===== config.mk =====
export PLATFORM = ihp-sg13g2
export DESIGN_NAME = eca_rule_engine_flat
export DESIGN_NICKNAME = d
export VERILOG_FILES = /design/src/rtl/eca_pkg.sv /design/src/rtl/eca_rule_engine_if.sv /design/src/rtl/eca_next_gen.sv /design/src/rtl/eca_rule_engine.sv /design/src/flat_wrapper.sv
export SDC_FILE = /design/constraint.sdc
export NUM_CORES = 1
export LEC_CHECK = 0
export BUFFER_PORTS_ARGS = -buffer_cell sg13g2_buf_2
export CORE_ASPECT_RATIO = 0.6
export CORE_MARGIN = 25
export CORE_UTILIZATION = 51
export CTS_CLUSTER_SIZE = 4
export DETAILED_ROUTE_END_ITERATION = 10
export GPL_ROUTABILITY_DRIVEN = 0
export PLACE_DENSITY = 0.79
export SYNTH_ARGS = -nofsm -noshare
export SYNTH_HDL_FRONTEND = slang
export SYNTH_SLANG_ARGS = --single-unit

===== constraint.sdc =====
create_clock -name clk -period 2.55 [get_ports clk]
set_clock_uncertainty 0.2 [all_clocks]
set_input_delay 0.1275 -clock clk [delete_from_list [all_inputs] [get_ports clk]]
set_output_delay 0.1275 -clock clk [all_outputs]
set_load 0.01 [all_outputs]

===== src/rtl/eca_pkg.sv =====
// Shared types and constants for the elementary cellular automaton engine.
package eca_pkg;

  localparam int RULE_W            = 8;
  localparam int BOUNDARY_PERIODIC = 0;
  localparam int BOUNDARY_ZERO     = 1;

  typedef enum logic {IDLE, RUN} state_t;

  // Truth-table order: bit 7 holds the result for pattern 000, bit 0 for 111.
  function automatic logic rule_bit(input logic [RULE_W-1:0] rule, input logic [2:0] v);
    return rule[3'd7 - v];
  endfunction

endpackage


===== src/rtl/eca_rule_engine_if.sv =====
// Control/data bundle between a requester and the rule engine.
interface eca_rule_engine_if import eca_pkg::*; #(
  parameter int CELLS  = 16,
  parameter int STEP_W = 8
);
  logic [RULE_W-1:0] rule;
  logic              load_valid;
  logic              load_ready;
  logic [CELLS-1:0]  load_data;
  logic              start;
  logic [STEP_W-1:0] steps;
  logic              abort;
  logic              busy;
  logic              done;
  logic              stable;
  logic [STEP_W-1:0] step_count;
  logic [CELLS-1:0]  cells_out;

  modport master (
    output rule, load_valid, load_data, start, steps, abort,
    input  load_ready, busy, done, stable, step_count, cells_out
  );

  modport slave (
    input  rule, load_valid, load_data, start, steps, abort,
    output load_ready, busy, done, stable, step_count, cells_out
  );
endinterface


===== src/rtl/eca_next_gen.sv =====
// Combinational next-generation lookup for every cell of the automaton.
module eca_next_gen import eca_pkg::*; #(
  parameter int CELLS    = 16,
  parameter int BOUNDARY = BOUNDARY_PERIODIC
) (
  input  logic [RULE_W-1:0] rule,
  input  logic [CELLS-1:0]  cur,
  output logic [CELLS-1:0]  next
);

  // Left neighbour is the higher index, right neighbour the lower index.
  for (genvar i = 0; i < CELLS; i++) begin : g_cell
    logic l, r;

    if (i == CELLS - 1) begin : g_l_edge
      assign l = (BOUNDARY == BOUNDARY_ZERO) ? 1'b0 : cur[0];
    end else begin : g_l_mid
      assign l = cur[i+1];
    end

    if (i == 0) begin : g_r_edge
      assign r = (BOUNDARY == BOUNDARY_ZERO) ? 1'b0 : cur[CELLS-1];
    end else begin : g_r_mid
      assign r = cur[i-1];
    end

    assign next[i] = rule_bit(rule, {l, cur[i], r});
  end

endmodule


===== src/rtl/eca_rule_engine.sv =====
// Elementary CA engine: load a generation, then step it once per clock under a latched rule.
module eca_rule_engine import eca_pkg::*; #(
  parameter int CELLS      = 16,
  parameter int STEP_W     = 8,
  parameter int BOUNDARY   = BOUNDARY_PERIODIC,
  parameter int EARLY_STOP = 0
) (
  input  logic clk,
  input  logic rst,
  eca_rule_engine_if.slave bus
);

  state_t            state;
  logic [RULE_W-1:0] rule_q;
  logic [STEP_W-1:0] steps_q;
  logic [STEP_W-1:0] cnt;
  logic [CELLS-1:0]  cells;
  logic [CELLS-1:0]  nxt;
  logic              done_q;
  logic              stable_q;

  logic [STEP_W:0]   cnt_p1;
  logic [STEP_W-1:0] cnt_inc;
  logic              last;
  logic              same;

  eca_next_gen #(.CELLS(CELLS), .BOUNDARY(BOUNDARY)) u_next (
    .rule (rule_q),
    .cur  (cells),
    .next (nxt)
  );

  // Extra bit keeps the completion compare exact even at the counter ceiling.
  assign cnt_p1  = {1'b0, cnt} + 1'b1;
  assign cnt_inc = (&cnt) ? cnt : cnt_p1[STEP_W-1:0];
  assign last    = (cnt_p1 == {1'b0, steps_q});
  assign same    = (nxt == cells);

  always_ff @(posedge clk or posedge rst) begin
    if (rst) begin
      state    <= IDLE;
      rule_q   <= '0;
      steps_q  <= '0;
      cnt      <= '0;
      cells    <= '0;
      done_q   <= 1'b0;
      stable_q <= 1'b0;
    end else begin
      done_q <= 1'b0;
      case (state)
        IDLE: begin
          if (bus.load_valid) begin
            cells    <= bus.load_data;
            stable_q <= 1'b0;
          end
          if (bus.start) begin
            rule_q   <= bus.rule;
            steps_q  <= bus.steps;
            cnt      <= '0;
            stable_q <= 1'b0;
            if (bus.steps == '0) done_q <= 1'b1;
            else                 state  <= RUN;
          end
        end
        RUN: begin
          // Abort wins over completion and freezes the generation and count.
          if (bus.abort) begin
            state <= IDLE;
          end else begin
            cells    <= nxt;
            cnt      <= cnt_inc;
            stable_q <= same;
            if (last || ((EARLY_STOP != 0) && same)) begin
              state  <= IDLE;
              done_q <= 1'b1;
            end
          end
        end
        default: state <= IDLE;
      endcase
    end
  end

  assign bus.load_ready = (state == IDLE);
  assign bus.busy       = (state == RUN);
  assign bus.done       = done_q;
  assign bus.stable     = stable_q;
  assign bus.step_count = cnt;
  assign bus.cells_out  = cells;

endmodule


===== src/flat_wrapper.sv =====
// flat-port wrapper written by rule: the top's interface ports become plain ports
module eca_rule_engine_flat import eca_pkg::*;
#(
  parameter int CELLS      = 16,
  parameter int STEP_W     = 8,
  parameter int BOUNDARY   = BOUNDARY_PERIODIC,
  parameter int EARLY_STOP = 0
)
  (clk, rst, bus_rule, bus_load_valid, bus_load_data, bus_start, bus_steps, bus_abort, bus_load_ready, bus_busy, bus_done, bus_stable, bus_step_count, bus_cells_out);
  eca_rule_engine_if #(.CELLS(CELLS), .STEP_W(STEP_W)) bus_i ();
  input  logic clk;
  input  logic rst;
  input wire logic [$bits(bus_i.rule)-1:0] bus_rule;
  input wire logic [$bits(bus_i.load_valid)-1:0] bus_load_valid;
  input wire logic [$bits(bus_i.load_data)-1:0] bus_load_data;
  input wire logic [$bits(bus_i.start)-1:0] bus_start;
  input wire logic [$bits(bus_i.steps)-1:0] bus_steps;
  input wire logic [$bits(bus_i.abort)-1:0] bus_abort;
  output wire logic [$bits(bus_i.load_ready)-1:0] bus_load_ready;
  output wire logic [$bits(bus_i.busy)-1:0] bus_busy;
  output wire logic [$bits(bus_i.done)-1:0] bus_done;
  output wire logic [$bits(bus_i.stable)-1:0] bus_stable;
  output wire logic [$bits(bus_i.step_count)-1:0] bus_step_count;
  output wire logic [$bits(bus_i.cells_out)-1:0] bus_cells_out;
  assign bus_i.rule = bus_rule;
  assign bus_i.load_valid = bus_load_valid;
  assign bus_i.load_data = bus_load_data;
  assign bus_i.start = bus_start;
  assign bus_i.steps = bus_steps;
  assign bus_i.abort = bus_abort;
  assign bus_load_ready = bus_i.load_ready;
  assign bus_busy = bus_i.busy;
  assign bus_done = bus_i.done;
  assign bus_stable = bus_i.stable;
  assign bus_step_count = bus_i.step_count;
  assign bus_cells_out = bus_i.cells_out;
  eca_rule_engine #(.CELLS(CELLS), .STEP_W(STEP_W), .BOUNDARY(BOUNDARY), .EARLY_STOP(EARLY_STOP)) u_core (.clk(clk), .rst(rst), .bus(bus_i));
endmodule

==> flow_summary.toml, run 1 <==
[status]
status = "complete, no violations"

[routing]
wl_per_cell_um = 30.3
drt_pass1_iterations = 4
wl_metal2_um = 7050
ant_nets = 0
drc = 0
vias_per_cell = 6.62
wl_metal4_um = 379
metal3WireLength_um = 8180
drtIter0Drc = 211
wl_um = 15600
vias = 3408

[setup_path]
worstSetupPathType = "flop to flop"
end_kind = "flop"
crit_required_ns = 2.39
worstSetupStartpointType = "flop"
crit_fanout = 7
arrival_ns = 1.59

[clock_tree]
clockBufferDepth = 2
clk_pin_slew_ns = 0.03
cts_buffers = 9
cts_num_sinks = 43
cts_setup_buffers = 0
cts-root-buf = "buf_8"
cts_tree = "built"
cts_resized = 0
insertion_delay_ns = 0.17
cts_hold_buf = 31
cts_htree_levels = 3

[sta]
slew_violations = 0
slew_headroom_pct = 89.0
rsz0062_at_grt = "false"
fanout_violations = 0
max_freq_ghz = 0.572
tns_ns = 0
postLayoutSetupSlackWorst_ns = 0.801
fin_crit_sh_pct = 68.6
worst_slew_pin_slew_ns = 0.276
setup_viol = 0
fin_crit_ns = 1.75
finalHoldViolations = 0

[synth]
yosysTopAreaCell = "dfrbpq_1"
synth_common_cells = "43 x dfrbpq_1, 41 x o21ai_1, 40 x mux2_1"
ys_types = 32
synth.most_common_cell = "dfrbpq_1"
avgSynthCellArea_um2 = 16.0
synth.area.mux_share_pct = 23.6
yosys.area_share.simple_pct = 17.7
synth_top_cells_by_area = "dfrbpq_1 33%, mux4_1 12%, mux2_1 11%"
synth_comb_area_leader = "multiplexers"
ys.warnings.count = 1
synth_nets = 441
yosysTopAreaCellShare_pct = 32.6
synth_xor_area_share_pct = 1.57
synth-seq-cells = 43
synth_compound_area_share_pct = 15.0
ys.flop_type = "dfrbpq_1"
syn-cell-area_um2 = 6460
yosysSeqAreaShare_pct = 32.6
synth_cells = 404

[place]
port_buffers = 64
dpl_cell_area_um2 = 6890
dp_worst_setup_slack_ns = 0.856
dp.cells = 470
place_hpwl_um = 12400

[floorplanning]
ios = 65
initial_utilization_pct = 53.7
design.core.area_um2 = 12000
die_area_um2 = 26800
die_w_um = 195
num_tap_cells = 0
die_y_um = 137
num_rows = 22

[global_routing]
grt_max_degree = 9
grt_pass1_vias = 3500
grt_first_pass_wirelength_um = 24000
overflow = 0
antenna_found_initial = 0
grt_use_total_pct = 7.61

[layout]
fin_area_um2 = 7640
antenna_cells = 0
drive_gt1_share_pct = 14.8
area_delta_synth_final_pct = 18.2
finalNetCount = 549
stdcell_count = 515

[hold_path]
hp-class = "input pin to flop"

[power_and_ir_drop]
pwr_density_cell_nw_per_um2 = 453
power_leakage_nw = 327
vdd_drop_max_v = 0.00580
p_total_w = 0.00346

[flow_run]
maxCapViolCount = 0
-- flip-flops by register name, summed over array words and instances (netlist names) --
name,count
u_core.bus.done,1
u_core.bus.cells_out,16
u_core.bus.step_count,8
u_core.bus.busy,1
u_core.bus.stable,1
u_core.rule_q,8
u_core.steps_q,8
-- per-layer routing --
layer   GRT usage, %  up-vias  part of all wire (%)
Metal3          14.2       81                    52
Metal2          16.4     1612                    45
Metal5             0        -                     0
Metal1             -     1715                     -
Metal4             0        0                   2.4
-- power breakdown --
group | switching, W | internal [W] | total, W
combinational | 0.000795 | 0.000880 | 0.00168
sequential | 0.000177 | 0.00115 | 0.00133
clock | 0.000186 | 0.000265 | 0.000451
-- cells in the final DEF, fill, tap and decap left out, drive strengths merged --
master and count:
nor4 5, nor2 24, and2 15, or3 1
buf 121, o21ai 41, nand4 4, a21o 8
nor3 11, a22oi 11, inv 26, dfrbpq 43
nand3b 1, nand2b 10, xor2 5, xnor2 2
mux4 21, and3 5, a221oi 5, a21oi 33
nor2b 15, nand2 23, and4 3, or2 4
nand3 7, dlygate4sd3 31, mux2 40
-- cells by family (layout without fill, tap and decap cells) --
family	after synthesis	count (layout)
flops	43	43
compound gates	98	98
simple gates	128	128
xor+xnor	7	7
mux	61	61
buf+inv	67	178
-- worst max-delay path: stages (launching register included) --
cell      delay (ns)
dfrbpq_1        0.22
buf_1           0.17
buf_1           0.15
mux2_1          0.13
mux4_1          0.22
xor2_1          0.12
a221oi_1        0.12
nand4_1         0.18
o21ai_1         0.10
-- metrics by stage --
step                      hold slack [ns]  utilization [%]
after floorplan                    0.0231                -
after global placement             0.0913             57.3
after detailed placement           0.0920             57.3
after CTS                          0.0131             63.5
after global routing               0.0242             63.5
final                              0.0300             63.5
-- layout make-up --
type                       count  area [um2]
clock inverter                 5        27.2
multi-input combinational    294        3740
inverter                      21         114
timing repair buffer         143        1440
fill                         601        4380
sequential                    43        2110
clock buffer                   9         212
-- final timing paths --
check	to	slack, ns	from	cells after the start
setup / recovery	u_core.bus.stable$_DFFE_PP0P_	0.80	u_core.rule_q[6]$_DFFE_PP0P_	8
hold / removal	u_core.bus.cells_out[7]$_DFFE_PP0P_	0.03	bus_load_data[7]	4
setup reg to reg	u_core.bus.stable$_DFFE_PP0P_	0.80	u_core.rule_q[6]$_DFFE_PP0P_	8
hold reg to reg	u_core.bus.stable$_DFFE_PP0P_	0.10	u_core.bus.stable$_DFFE_PP0P_	2
max in group asynchronous	u_core.bus.cells_out[11]$_DFFE_PP0P_	1.48	rst	4
min in group asynchronous	u_core.rule_q[4]$_DFFE_PP0P_	0.11	rst	2
Power figures use the tool's default switching activity.
==> run 2, diff against run 1 <==
- clock period: 2.55 -> 1.8 ns (I/O delays scaled with it)
==> flow_summary.toml, run 2 (synthesized netlist as in run 1, its figures left out) <==
[routing]
drt_pass1_iterations = 5
vias_per_cell = 6.80
wl_per_cell_um = 31.4
vias = 3562
wl_um = 16400
drtIter0Drc = 247
ant_nets = 0
drc = 0

[floorplanning]
die_w_um = 195
ios = 65
die_y_um = 137
num_rows = 22
initial_utilization_pct = 53.7
design.core.area_um2 = 12000
num_tap_cells = 0
die_area_um2 = 26800

[sta]
finalHoldViolations = 0
fin_crit_sh_pct = 93.0
tns_ns = 0
rsz0062_at_grt = "false"
setup_viol = 0
worst_slew_pin_slew_ns = 0.310
max_freq_ghz = 0.597
fanout_violations = 0
slew_headroom_pct = 87.6
slew_violations = 0
fin_crit_ns = 1.67

[global_routing]
grt_use_total_pct = 8.10
grt_first_pass_wirelength_um = 25400
overflow = 0
grt_max_degree = 9
grt_pass1_vias = 3740
antenna_found_initial = 0

[setup_path]
r2r_slack_ns = 0.13
rr_endpoint = "u_core.bus.busy$_DFF_PP0_"
r2r-start = "u_core.bus.step_count[1]$_DFFE_PP0P_"
crit_fanout = 8
reg2reg_depth = 7
worstSetupStartpointType = "flop"
crit_required_ns = 1.66
arrival_ns = 1.53
end_kind = "flop"
worstSetupPathType = "flop to flop"

[layout]
final_common_cell = "buf_2"
largest_register_ffs = 16
antenna_cells = 0
multi_input_area_um2 = 3740
regArea_um2 = 2110
finalNetCount = 558
fillers = 607
final_cell_mix = "69 x buf_2, 48 x buf_1, 43 x dfrbpq_1"
drive_gt1_share_pct = 15.8
area_delta_synth_final_pct = 20.0

[place]
place_hpwl_um = 12900
port_buffers = 64

[hold_path]
worstHoldEndpoint = "u_core.bus.busy$_DFF_PP0_"
hp-class = "input pin to flop"
holdPathStages = 4
hp-start = "bus_start"

[clock_tree]
clk_pin_slew_ns = 0.03
cts_buffers = 9
cts-root-buf = "buf_8"
cts_num_sinks = 43
clockBufferDepth = 2
cts_tree = "built"
cts_resized = 0
insertion_delay_ns = 0.18
cts_htree_levels = 3

[flow_run]
maxCapViolCount = 0

[power_and_ir_drop]
vdd_drop_max_v = 0.00792
pwr_density_cell_nw_per_um2 = 642
p_total_w = 0.00498
power_leakage_nw = 321

[status]
status = "complete, no violations"
run 2: changes by cell type in the layout (fill, tap and decap cells not counted), sizes merged:
cell         before  now
dlygate4sd3      31   33
buf             121  128
run 2: area by class of cell:
class                   instances  area share (%)
inverters                      21            1.47
clock inverters                 5           0.351
flip-flops and latches         43            27.2
clock buffers                   9            2.74
repair buffers                152            20.0
multi-input cells             294            48.2
run 2: metal layers:
metal / routed length, um / track usage (%) / vias to the layer above
Metal1: - / - / 1727
Metal2: 7280 / 17.6 / 1665
Metal3: 8390 / 14.8 / 159
Metal4: 746 / 0.227 / 11
Metal5: 29 / 0.0128 / -
run 2: per-stage QoR:
step	instances	area, um2	setup WS [ns]	hold WS, ns	utilization, %
global route	524	7750	0.0335	0.0697	64.5
CTS	524	7750	0.156	0.0421	64.5
global placement	477	6970	0.268	0.0552	58.0
floorplan	404	6460	0.305	-0.0144	-
detailed placement	477	6970	0.157	0.0599	58.0
finish	524	7750	0.126	0.0589	64.5
run 2: how the worst max path moves through the flow:
stage	depth (start not counted)	end	from	slack (ns)
after detailed placement	7	u_core.bus.busy$_DFF_PP0_	u_core.bus.step_count[1]$_DFFE_PP0P_	0.16
after global placement	7	u_core.bus.stable$_DFFE_PP0P_	u_core.bus.cells_out[15]$_DFFE_PP0P_	0.27
after CTS	7	u_core.bus.busy$_DFF_PP0_	u_core.bus.step_count[1]$_DFFE_PP0P_	0.16
after floorplan	9	u_core.bus.busy$_DFF_PP0_	u_core.bus.step_count[0]$_DFFE_PP0P_	0.30
final	7	u_core.bus.busy$_DFF_PP0_	u_core.bus.step_count[1]$_DFFE_PP0P_	0.13
after global routing	7	u_core.bus.done$_DFF_PP0_	u_core.bus.step_count[1]$_DFFE_PP0P_	0.03
run 2: worst max-delay path: stages (launching register included):
cell and delay (ns):
dfrbpq_1 0.18, buf_1 0.17, nand3_1 0.23, nor3_1 0.21, mux2_1 0.15, mux2_1 0.10, nand4_1 0.16, a21o_1 0.16
run 2: timing repair:
action / CTS / global route
setup endpoints to repair: 0 / 0
setup buffers: 0 / 0
hold endpoints to repair: 34 / 0
hold buffers: 33 / 0
run 2: where the power goes:
part | switching [W] | internal [W]
clock | 0.000272 | 0.000376
sequential | 0.000325 | 0.00164
combinational | 0.00110 | 0.00127
==> run 3, diff against run 2 <==
- CORE_UTILIZATION: 51 -> 25
- PLACE_DENSITY: 0.79 -> 0.47
==> flow_summary.toml, run 3 (synthesized netlist as in run 1, its figures left out) <==
[routing]
ant_nets = 0
drtIter0Drc = 146
vias_per_cell = 6.31
drt_pass1_iterations = 4
vias = 3374
metal3WireLength_um = 8870
wl_metal2_um = 9160
wl_per_cell_um = 34.1
wl_um = 18200
wl_metal4_um = 152
drc = 0

[hold_path]
holdPathStages = 4
hp-class = "input pin to flop"
worstHoldEndpoint = "u_core.bus.cells_out[15]$_DFFE_PP0P_"
hp-start = "bus_load_data[15]"

[global_routing]
grt_first_pass_wirelength_um = 27400
antenna_found_initial = 0
overflow = 0
grt_pass1_vias = 3668
grt_use_total_pct = 5.45
grt_max_degree = 9

[floorplanning]
design.core.area_um2 = 25000
die_y_um = 174
initial_utilization_pct = 25.8
num_tap_cells = 0
die_w_um = 257
die_area_um2 = 44900
ios = 65
num_rows = 32

[sta]
slew_headroom_pct = 84.3
worst_slew_pin_slew_ns = 0.393
setup_viol = 0
slew_violations = 0
postLayoutSetupSlackWorst_ns = 0.233
fanout_violations = 0
max_freq_ghz = 0.638
fin_crit_ns = 1.57
fin_crit_sh_pct = 87.1
rsz0062_at_grt = "false"
finalHoldViolations = 0
tns_ns = 0

[layout]
fillers = 1693
final_cell_mix = "75 x buf_2, 55 x buf_1, 43 x dfrbpq_1"
fin_util_pct = 31.2
area_delta_synth_final_pct = 21.0
largest_register_ffs = 16
antenna_cells = 0
finalNetCount = 569
final_common_cell = "buf_2"
drive_gt1_share_pct = 16.6

[setup_path]
crit_required_ns = 1.64
r2r_slack_ns = 0.23
arrival_ns = 1.41
slowest_delay_ns = 0.27
worstSetupPathType = "flop to flop"
cpLargestDelayFamily = "simple AND/OR/NAND/NOR gates"
worstSetupStartpointType = "flop"
reg2reg_depth = 6
crit_fanout = 8
r2r-start = "u_core.bus.step_count[2]$_DFFE_PP0P_"
end_kind = "flop"
cp_slowest_cell = "and4_1"
critPathBufInv = 0
crit_chain = "and3_1 -> and4_1 -> nand3b_1 -> o21ai_1 -> nand4_1 -> o21ai_1"
cp_common_cell = "o21ai_1"
rr_endpoint = "u_core.bus.done$_DFF_PP0_"

[clock_tree]
cts-root-buf = "buf_8"
cts_setup_buffers = 0
insertion_delay_ns = 0.18
cts_num_sinks = 43
cts_buffers = 9
clk_pin_slew_ns = 0.03
cts_htree_levels = 3
cts_tree = "built"
clockBufferDepth = 2

[power_and_ir_drop]
vdd_drop_max_v = 0.00489
pwr_density_cell_nw_per_um2 = 642
power_leakage_nw = 1120

[place]
dp_worst_setup_slack_ns = 0.233
place_hpwl_um = 14600
port_buffers = 64

[flow_run]
maxCapViolCount = 0

[status]
status = "complete, no violations"
-- run 3: cell count changes in the layout (fill, tap and decap cells not counted), sizes merged --
| cell | previous run | this run |
|---|---|---|
| buf | 128 | 141 |
| dlygate4sd3 | 33 | 31 |
-- run 3: worst max path at each step --
| stage | start | end | slack, ns | cells past startpoint |
|---|---|---|---|---|
| after CTS | u_core.bus.step_count[2]$_DFFE_PP0P_ | u_core.bus.busy$_DFF_PP0_ | 0.22 | 6 |
| after global placement | u_core.bus.step_count[2]$_DFFE_PP0P_ | u_core.bus.busy$_DFF_PP0_ | 0.22 | 6 |
| final | u_core.bus.step_count[2]$_DFFE_PP0P_ | u_core.bus.done$_DFF_PP0_ | 0.23 | 6 |
| after detailed placement | u_core.bus.step_count[0]$_DFFE_PP0P_ | u_core.bus.busy$_DFF_PP0_ | 0.23 | 7 |
| after floorplan | u_core.bus.step_count[0]$_DFFE_PP0P_ | u_core.bus.busy$_DFF_PP0_ | 0.30 | 9 |
| after global routing | u_core.bus.step_count[0]$_DFFE_PP0P_ | u_core.bus.done$_DFF_PP0_ | 0.08 | 7 |
-- run 3: power by group --
group	internal (W)	total (W)	switching (W)
Clock	0.000376	0.000664	0.000286
Combinational	0.00129	0.00239	0.00110
Sequential	0.00163	0.00197	0.000331
Total	0.00330	0.00502	0.00172
-- run 3: worst register-to-register path, delay by kind of cell, from the launching register on --
family,cells,stage delay [ns]
AND/OR/NAND/NOR,4,0.80
flip-flops,1,0.25
AO/OA/AOI/OAI,2,0.18
-- run 3: metrics by stage --
| step | instance area, um2 | std cells | hold slack [ns] | total power, W |
|---|---|---|---|---|
| finish | 7810 | 535 | 0.0170 | 0.00502 |
| global route | 7810 | 535 | 0.0224 | 0.00535 |
| CTS | 7810 | 535 | 0.00769 | 0.00504 |
| detailed placement | 7070 | 490 | 0.0546 | 0.00432 |
| global placement | 7070 | 490 | 0.0545 | 0.00430 |
| floorplan | 6460 | 404 | -0.0144 | 0.00366 |
-- run 3: metal layers --
layer | part of all wire, % | up-vias | track usage [%]
Metal5 | 0.28 | - | 0
Metal4 | 0.83 | 2 | 0
Metal3 | 49 | 46 | 9.88
Metal2 | 50 | 1573 | 12.1
Metal1 | - | 1753 | -
-- run 3: cell type report --
class	instances	area (um2)	area share, %
clock buffer	9	212	2.72
clock inverter	5	27.2	0.348
inverter	21	114	1.46
multi-input combinational	294	3740	47.9
sequential	43	2110	27.0
timing repair buffer	163	1610	20.7
-- run 3: repair_timing --
item	CTS	global route
hold buffers	31	0
endpoints found under the hold margin	32	0
gates resized for setup	0	0
